File: config.mk
export PLATFORM = ihp-sg13g2
export DESIGN_NAME = reg_dump
export DESIGN_NICKNAME = d
export VERILOG_FILES = /design/src/rtl/reg_dump.sv
export SDC_FILE = /design/constraint.sdc
export NUM_CORES = 1
export LEC_CHECK = 0
export ABC_AREA = 1
export BUFFER_PORTS_ARGS = -buffer_cell sg13g2_buf_2
export CAP_MARGIN = 15
export CORE_MARGIN = 24
export CORE_UTILIZATION = 37
export DETAILED_ROUTE_END_ITERATION = 8
export GPL_TIMING_DRIVEN = 1
export SETUP_SLACK_MARGIN = 0.4
export SLEW_MARGIN = 30
export SYNTH_ARGS = -nofsm -noshare
export SYNTH_HDL_FRONTEND = slang
export SYNTH_SLANG_ARGS = --single-unit
File: constraint.sdc
create_clock -name clk -period 0.95 [get_ports clk]
set_input_delay 0.095 -clock clk [delete_from_list [all_inputs] [get_ports clk]]
set_output_delay 0.095 -clock clk [all_outputs]
set_load 0.02 [all_outputs]
File: src/rtl/reg_dump.sv
// rtl/reg_dump.sv - sequential register file read-out engine streaming tagged words
// Optional checksum beat: define REG_DUMP_CHECKSUM_EN.
module reg_dump #(
  parameter int data_width = 32,
  parameter int addr_width = 4
) (
  input  logic                  clk,
  input  logic                  reset,
  input  logic                  start,
  output logic                  busy,
  output logic                  done,
  output logic [addr_width-1:0] rd_addr,
  input  logic [data_width-1:0] rd_data,
  output logic [data_width-1:0] out_data,
  output logic [addr_width-1:0] out_addr,
  output logic                  out_last,
  output logic                  out_valid,
  input  logic                  out_ready
);

  localparam logic [addr_width-1:0] max_addr = '1;

  typedef enum logic [2:0] {
    IDLE,
    FETCH,
    SEND,
    DONE
`ifdef REG_DUMP_CHECKSUM_EN
    , CSUM
`endif
  } state_t;

  state_t                state;
  logic [addr_width-1:0] counter;
`ifdef REG_DUMP_CHECKSUM_EN
  logic [data_width-1:0] csum;
`endif

  assign rd_addr = counter;

  always_ff @(posedge clk) begin
    if (reset) begin
      state     <= IDLE;
      counter   <= '0;
      busy      <= 1'b0;
      done      <= 1'b0;
      out_valid <= 1'b0;
      out_last  <= 1'b0;
      out_data  <= '0;
      out_addr  <= '0;
`ifdef REG_DUMP_CHECKSUM_EN
      csum      <= '0;
`endif
    end else begin
      case (state)
        IDLE: begin
          done <= 1'b0;
          if (start) begin
            counter <= '0;
            busy    <= 1'b1;
            state   <= FETCH;
`ifdef REG_DUMP_CHECKSUM_EN
            csum    <= '0;
`endif
          end
        end
        FETCH: begin
          out_data  <= rd_data;
          out_addr  <= counter;
          out_valid <= 1'b1;
`ifdef REG_DUMP_CHECKSUM_EN
          out_last  <= 1'b0;
          csum      <= csum ^ rd_data;
`else
          out_last  <= (counter == max_addr);
`endif
          state     <= SEND;
        end
        SEND: begin
          if (out_ready) begin
            out_valid <= 1'b0;
            if (counter == max_addr) begin
`ifdef REG_DUMP_CHECKSUM_EN
              // Checksum beat is presented straight away; csum already holds the final word.
              out_data  <= csum;
              out_addr  <= '0;
              out_last  <= 1'b1;
              out_valid <= 1'b1;
              state     <= CSUM;
`else
              done      <= 1'b1;
              state     <= DONE;
`endif
            end else begin
              counter <= counter + 1'b1;
              state   <= FETCH;
            end
          end
        end
`ifdef REG_DUMP_CHECKSUM_EN
        CSUM: begin
          if (out_ready) begin
            out_valid <= 1'b0;
            done      <= 1'b1;
            state     <= DONE;
          end
        end
`endif
        DONE: begin
          done  <= 1'b0;
          busy  <= 1'b0;
          state <= IDLE;
        end
        default: state <= IDLE;
      endcase
    end
  end

endmodule

### After elaboration in Yosys (flattened, before gate mapping)

Index checks and enable logic that the tools add are counted.

* bitwise gates (word level): 0
* equal/unequal tests: 8
* reductions and logical operators: 11
* $mul: 0
* shift operators: 0
* add/sub/neg operators: 1
* order comparisons: 0
* mux-type cells: 15
* div/mod/pow operators: 0

Operator list (number)
* 4-bit 2-to-1 mux: 3
* 3-bit one-hot mux with 3 select lines: 1
* 2-bit != test, second input constant: 4
* 4-bit one-hot mux with 2 select lines: 1
* 2-bit nonzero test: 4
* 3-bit by 2-bit == test with 1-bit output, second input constant: 2
* 3-bit 2-to-1 mux: 2
* 1-bit one-hot mux with 2 select lines: 3
* 2-bit AND reduction: 3
* 4-bit by 1-bit adder with 4-bit output, second input constant: 1
* 4-bit == test, second input constant: 1
* 1-bit 2-to-1 mux: 4
* 4-bit AND reduction: 1
* 3-bit by 1-bit == test with 1-bit output, second input constant: 1
* 3-bit logical NOT: 1
* 3-bit AND reduction: 1
* 2-bit 2-to-1 mux: 1
* 2-bit OR reduction: 1

* RAM bits: 0
* register bits: 47
* input port bits: 36
* latch bits: 0
* memory bits (read-only): 0
* memories kept: 0

### Depth between registers and ports, before layout

Gate-level depths: netlist of the first run.

* word-level depth: 4
* gate-level depth with buffers: 9

### Worst setup path before layout of the first run

Ideal clock, no wire load.

* path type: register -> register
* start point: reg counter[1] (netlist: rd_addr[1])
* end point: reg done
* stages on the path, launching flop included: 6
* data arrival time: 762 ps
* setup slack: 65 ps
* data required time: 828 ps
* buffers on the path: 0
* path through: dfrbpq_1 -> nand2_2 -> nor2b_2 -> nand3_1 -> nand2b_1 -> a21oi_1

* longest elaborated chain between the ends: 3

Ends and longest elaborated chain
* start: declaration: RTL line 34 `logic [addr_width-1:0] counter;`
* start signal: assignment: RTL line 95 `counter <= counter + 1'b1;`
* 4-bit == test: RTL line 82 `if (counter == max_addr) begin`
* 2-bit != test (no line)
* 3-bit AND reduction (no line)
* end signal: assignment: RTL line 57 `done <= 1'b0;`
* end signal: assignment: RTL line 91 `done <= 1'b1;`
* end signal: assignment: RTL line 110 `done <= 1'b0;`
* end: declaration: RTL line 11 `output logic done,`

Every way passes these cells.
A chain may end at the register's enable or synchronous reset.

### Worst setup path after layout of the first run

* start point: reg counter[0] (netlist: rd_addr[0])
* end point: reg counter[1] (netlist: rd_addr[1])

* longest elaborated chain between the ends: 4
* elaborated cells on any way between the ends: 7
* those cells by class: add/sub: 1; eq/ne: 2; mux: 3; reduce/logical: 1

Ends and longest elaborated chain
* 4-bit by 1-bit adder with 4-bit output: RTL line 95
* 4-bit 2-to-1 mux: RTL line 82
* 4-bit 2-to-1 mux: RTL line 80 `if (out_ready) begin`
* 4-bit one-hot mux with 2 select lines: RTL line 55 `case (state)`

Several ways; a longest one is shown, not always the timed one. The select of a mux whose other input is x is not followed.

==> results of run 1 <==
==> power breakdown <==
| group | internal [mW] | switching [mW] |
|---|---|---|
| clock | 0.414 | 0.463 |
| combinational | 0.570 | 0.360 |
| sequential | 2.83 | 0.0728 |
==> state kept, by name, summed over array words and instances, names as in the netlist <==
name	count
busy	1
done	1
out_addr	4
out_data	32
out_last	1
out_valid	1
rd_addr	4
state	2
==> cell type report <==
cell class / count / area (um^2) / share of cell area [%]
clock buffer: 14 / 167 / 2.47
clock inverter: 2 / 10.9 / 0.161
sequential: 46 / 2330 / 34.5
multi-input combinational: 114 / 1100 / 16.3
tie: 46 / 334 / 4.93
timing repair buffer: 165 / 2570 / 37.9
inverter: 45 / 256 / 3.78
==> routing by layer <==
metal | part of all wire [%] | track usage, %
Metal4 | 2.1 | 0.254
Metal5 | 0 | 0
Metal2 | 56 | 15.8
Metal3 | 42 | 9.17
==> per-stage QoR <==
| stage | hold slack [ns] | total power, mW | cells | util [%] | setup WS [ns] |
|---|---|---|---|---|---|
| final | 0.0192 | 4.71 | 432 | 72.4 | 0.0807 |
| after global routing | 0.0000911 | 4.90 | 432 | 72.4 | 0.0160 |
| after CTS | 0.00399 | 4.67 | 417 | 69.0 | 0.128 |
| after detailed placement | 0.260 | 3.40 | 353 | 52.8 | 0.0678 |
| after global placement | 0.259 | 3.39 | 353 | 52.8 | 0.0798 |
| after floorplan | 0.148 | 3.18 | 263 | - | 0.132 |
==> what timing repair did <==
item | CTS | global route
endpoints found under the setup margin | 90 | 90
pin swaps | 9 | 9
endpoints found under the hold margin | 0 | 4
setup buffers | 48 | 11
hold buffers | 0 | 4
resized for setup | 101 | 24
==> cell families after synthesis <==
group	count (synthesis)	synth area share [%]
other cells	1	0.199
compound gates	83	20.6
simple gates	31	7.41
buf+inv	57	10.0
flops	46	61.8
==> worst max-delay path, stage by stage (launching register included) <==
cell	delay (ns)
dfrbpq_2	0.21
nand2_2	0.07
nor2b_2	0.07
nand3_1	0.11
buf_2	0.12
nand2_2	0.06
nand2_2	0.05
a21oi_2	0.07
==> worst min path at each step <==
stage / slack, ns / end / start
final: 0.02 / out_data[18] / rd_data[18]
after global routing: 0.00009 / out_data[29] / rd_data[29]
after CTS: 0.004 / out_data[18] / rd_data[18]
after detailed placement: 0.26 / out_data[26] / rd_data[26]
after global placement: 0.26 / out_data[26] / rd_data[26]
after floorplan: 0.15 / rd_addr[1] / reset
==> cells in the final DEF (no fill, tap or decap), drive strengths merged <==
cell / Yosys / routed
nand2b: 2 / 2
a21oi: 45 / 45
dlygate4sd3: 0 / 4
inv: 45 / 47
tiehi: 1 / 46
buf: 12 / 175
nor2: 8 / 8
dfrbpq: 46 / 46
nand3: 4 / 4
nor2b: 1 / 1
o21ai: 38 / 38
nor3: 4 / 4
nand2: 12 / 12
==> flow_summary.ini, run 1 <==
[outcome]
status = completed

[cells_and_area]
drive_gt1_share_pct = 43.3
antennaDiodeCount = 0
area_growth_pct = 85.5
fill_cells = 428
final_area_um2 = 6770
fin_nets = 463

[hold_path]
hold_depth = 3
hp-class = primary input to register

[routing]
drc = 0
viasPerCell = 4.74
firstDrtPassIters = 4
route.metal3.wl_um = 4080
routed_wl_um = 9630
ant_nets = 0
wl_metal4_um = 201
drt-wirelength-per-cell_um = 22.3
drt_iter0_markers = 131
via_count = 2047
wl_metal2_um = 5350

[floorplanning]
fp.dieH_um = 147
num_rows = 25
nWellTaps = 0
core-area_um2 = 9340
io_pins = 80
die-area_um2 = 21700
die_w_um = 147
start_util_pct = 39.0

[sta]
period_minus_slack_ns = 0.869
hold_viol = 0
max_freq_mhz = 1150
drv_fanout = 0
slew_violations = 0
worst_slew_pin_slew_ns = 0.145
rsz0062_at_grt = yes
min_period_over_period_pct = 91.5
finalSetupViolations = 0
maxSlewHeadroom_pct = 94.2
tns_ns = 0
finClkSkew_ns = 0.00729

[pwr]
leakagePower_nw = 234
vdd_drop_max_uv = 5570
powerDensity_nw_per_um2 = 696

[critical_path]
reg2reg_depth = 7
critPathRequiredTime_ns = 1.06
reg2reg_to = rd_addr[1]
reg2reg_from = rd_addr[0]
cp_max_fo = 3
regToRegSetupSlack_ns = 0.08
crit_path_start_kind = register
crit_end = rd_addr[1]
path_class = register to register
critPathCaptureType = register
worstPathArrival_ns = 0.98
cp-startpoint = rd_addr[0]

[synth]
synthMostInstantiatedCell = dfrbpq_1
netlist.area_leader.share_pct = 61.8
synth_flop_cell = dfrbpq_1
yosysUniqueCellTypes = 18
synthesis.area_um2 = 3650
yosysWarnings = 1
seq_area_frac_synth_pct = 61.8
synth.cells.most_frequent = dfrbpq_1, a21oi_1, inv_1, o21ai_1, nand2_1
synth_area_leaders = dfrbpq_1, a21oi_1, o21ai_1
synth_top_area_cell = dfrbpq_1
netlist_instances = 218
synth.ff_latch_count = 46
syn_area_per_cell_um2 = 16.7

[global_route]
grt_pass1_vias = 2116
gr-usage-all-layers_pct = 6.12
antenna_found_initial = 0
grt_max_degree = 9
grt_overflow = 0
grt_first_pass_wirelength_um = 14200

[place]
place_congestion = 0.536
portBuffers = 79
hpwl_um = 6500
place_area_um2 = 4940

[clock_network]
clockRootBuffer = buf_4
max-clock-path-buffers = 2
clkSinkCount = 46
cts_made_buffers = 9
insertion_delay_ns = 0.23
clk_pin_slew_ns = 0.05
cts_tree = built
htree_levels = 3

[run]
cap_violations = 0
Power figures use the tool's default switching activity.
==> run 2: changes to the inputs <==
- CORE_UTILIZATION: 37 -> 30
==> run 2 against run 1 <==
Compared with the run above: clock power down 2%; sequential power about the same; cell count up 2.3%; non-clock buffer count up 10; worst hold slack better by 0.0067 ns; clock skew down 0.0050 ns; sequential share of layout area down 1.0 points; register-to-register slack worse by 0.02 ns; highest routed layer unchanged.
==> flow_summary.ini, run 2 (same netlist as run 1, synthesis figures left out) <==
[global_route]
grt_pass1_vias = 2126
grt_max_degree = 9
antenna_found_initial = 0
top_usage_layer = Metal2
use_metal2_pct = 13.9
grt_overflow = 0
use_metal3_pct = 7.87
use_metal4_pct = 0
gr-usage-all-layers_pct = 5.28
grt_first_pass_wirelength_um = 14200

[cells_and_area]
drive_gt1_share_pct = 45.0
largest-register = out_data
largest_reg_flops = 32
fill_cells = 625
antennaDiodeCount = 0
layout_common_cells = buf_1, buf_8, tiehi
fin_nets = 473
area_growth_pct = 91.5
layout.cells.non_filler = 442
final_common_cell = buf_1

[critical_path]
slowest_delay_ns = 0.20
cp_num_buf_inv = 2
crit_chain = inv_4 > nand2_2 > nor2_2 > inv_2 > nand2_2 > nand2_2 > nor2_2 > nor2_2 > nor2_2
cp_max_fo = 3
cp_slowest_cell = dfrbpq_2
path_class = register to register
critPathCaptureType = register
cpMostUsedCell = nor2_2
crit_path_start_kind = register
critPathRequiredTime_ns = 1.07
cp_top_family = simple AND/OR/NAND/NOR gates
worstPathArrival_ns = 1.00

[sta]
period_minus_slack_ns = 0.886
worst_slew_pin_slew_ns = 0.201
min_period_over_period_pct = 93.2
finClkSkew_ns = 0.00230
rsz0062_at_grt = yes
slew_violations = 0
finalSetupViolations = 0
max_freq_mhz = 1130
hold_ws_ns = 0.0259
maxSlewHeadroom_pct = 92.0
drv_fanout = 0
hold_viol = 0

[floorplanning]
core-area_um2 = 11600
nWellTaps = 0
fp.dieH_um = 158
io_pins = 80
die-area_um2 = 25100
num_rows = 28
die_w_um = 158
start_util_pct = 31.4

[hold_path]
hp-class = primary input to register

[pwr]
vdd_drop_max_uv = 13600
powerDensity_nw_per_um2 = 674
power_mw = 4.71
leakagePower_nw = 366

[routing]
viasPerCell = 4.60
firstDrtPassIters = 4
drt_iter0_markers = 144
ant_nets = 0
via_count = 2031
drt-wirelength-per-cell_um = 22.8
drc = 0
routed_wl_um = 10100

[clock_network]
insertion_delay_ns = 0.23
clk_pin_slew_ns = 0.05
htree_levels = 3
cts_tree = built
clockRootBuffer = buf_4
cts_made_buffers = 9
max-clock-path-buffers = 2
clkSinkCount = 46

[place]
dp.cells = 354
place_congestion = 0.518
portBuffers = 79
hpwl_um = 6790

[run]
cap_violations = 0

[outcome]
status = completed
## run 2: changes by cell type in the layout (fill, tap and decap cells not counted), sizes merged
cell,change
buf,+11
dlygate4sd3,-1
## run 2: final timing paths
kind,slack [ns],end,start,cells past startpoint
setup / recovery,0.06,rd_addr[2],state[0],9
hold / removal,0.03,out_data[24],rd_data[24],3
setup reg to reg,0.06,rd_addr[2],state[0],9
hold reg to reg,0.34,out_valid,out_valid,2
## run 2: worst register-to-register path: stages, from the launching register on
cell and delay, ns:
dfrbpq_2 0.20, inv_4 0.04, nand2_2 0.08, nor2_2 0.09, inv_2 0.04, nand2_2 0.05, nand2_2 0.09, nor2_2 0.09
nor2_2 0.05, nor2_2 0.05
## run 2: timing repair
action	CTS	global route
hold buffers	0	3
setup endpoints to repair	90	90
pin swaps	10	12
setup buffers	48	21
endpoints found under the hold margin	0	3
gates resized for setup	115	33
## run 2: layer usage
layer	up-vias	share of wire (%)	wire, um
Metal1	1145	-	-
Metal3	29	40	4030
Metal5	-	0	0
Metal4	0	1.7	172
Metal2	857	58	5880
## run 2: power breakdown
| part | total [mW] | switching, mW | internal, mW |
|---|---|---|---|
| Sequential | 2.90 | 0.0707 | 2.83 |
| Clock | 0.859 | 0.445 | 0.414 |
| Combinational | 0.950 | 0.370 | 0.579 |
| Total | 4.71 | 0.886 | 3.82 |
## run 2: area by class of cell
| cell class | count | area [um^2] | share of cell area, % |
|---|---|---|---|
| Timing Repair Buffer | 175 | 2760 | 39.5 |
| Inverter | 45 | 256 | 3.66 |
| Sequential cell | 46 | 2340 | 33.4 |
| Clock buffer | 14 | 167 | 2.39 |
| Multi-Input combinational cell | 114 | 1120 | 16.1 |
| Tie cell | 46 | 334 | 4.78 |
| Clock inverter | 2 | 10.9 | 0.156 |
## run 2: metrics by stage
step / TNS [ns] / util [%] / setup WS (ns) / instance area (um^2)
floorplan: 0 / - / 0.132 / 4150
global placement: 0 / 42.2 / 0.0512 / 4910
detailed placement: 0 / 42.2 / 0.0410 / 4910
CTS: 0 / 54.8 / 0.106 / 6370
global route: -0.0139 / 60.1 / -0.0139 / 6990
finish: 0 / 60.1 / 0.0642 / 6990
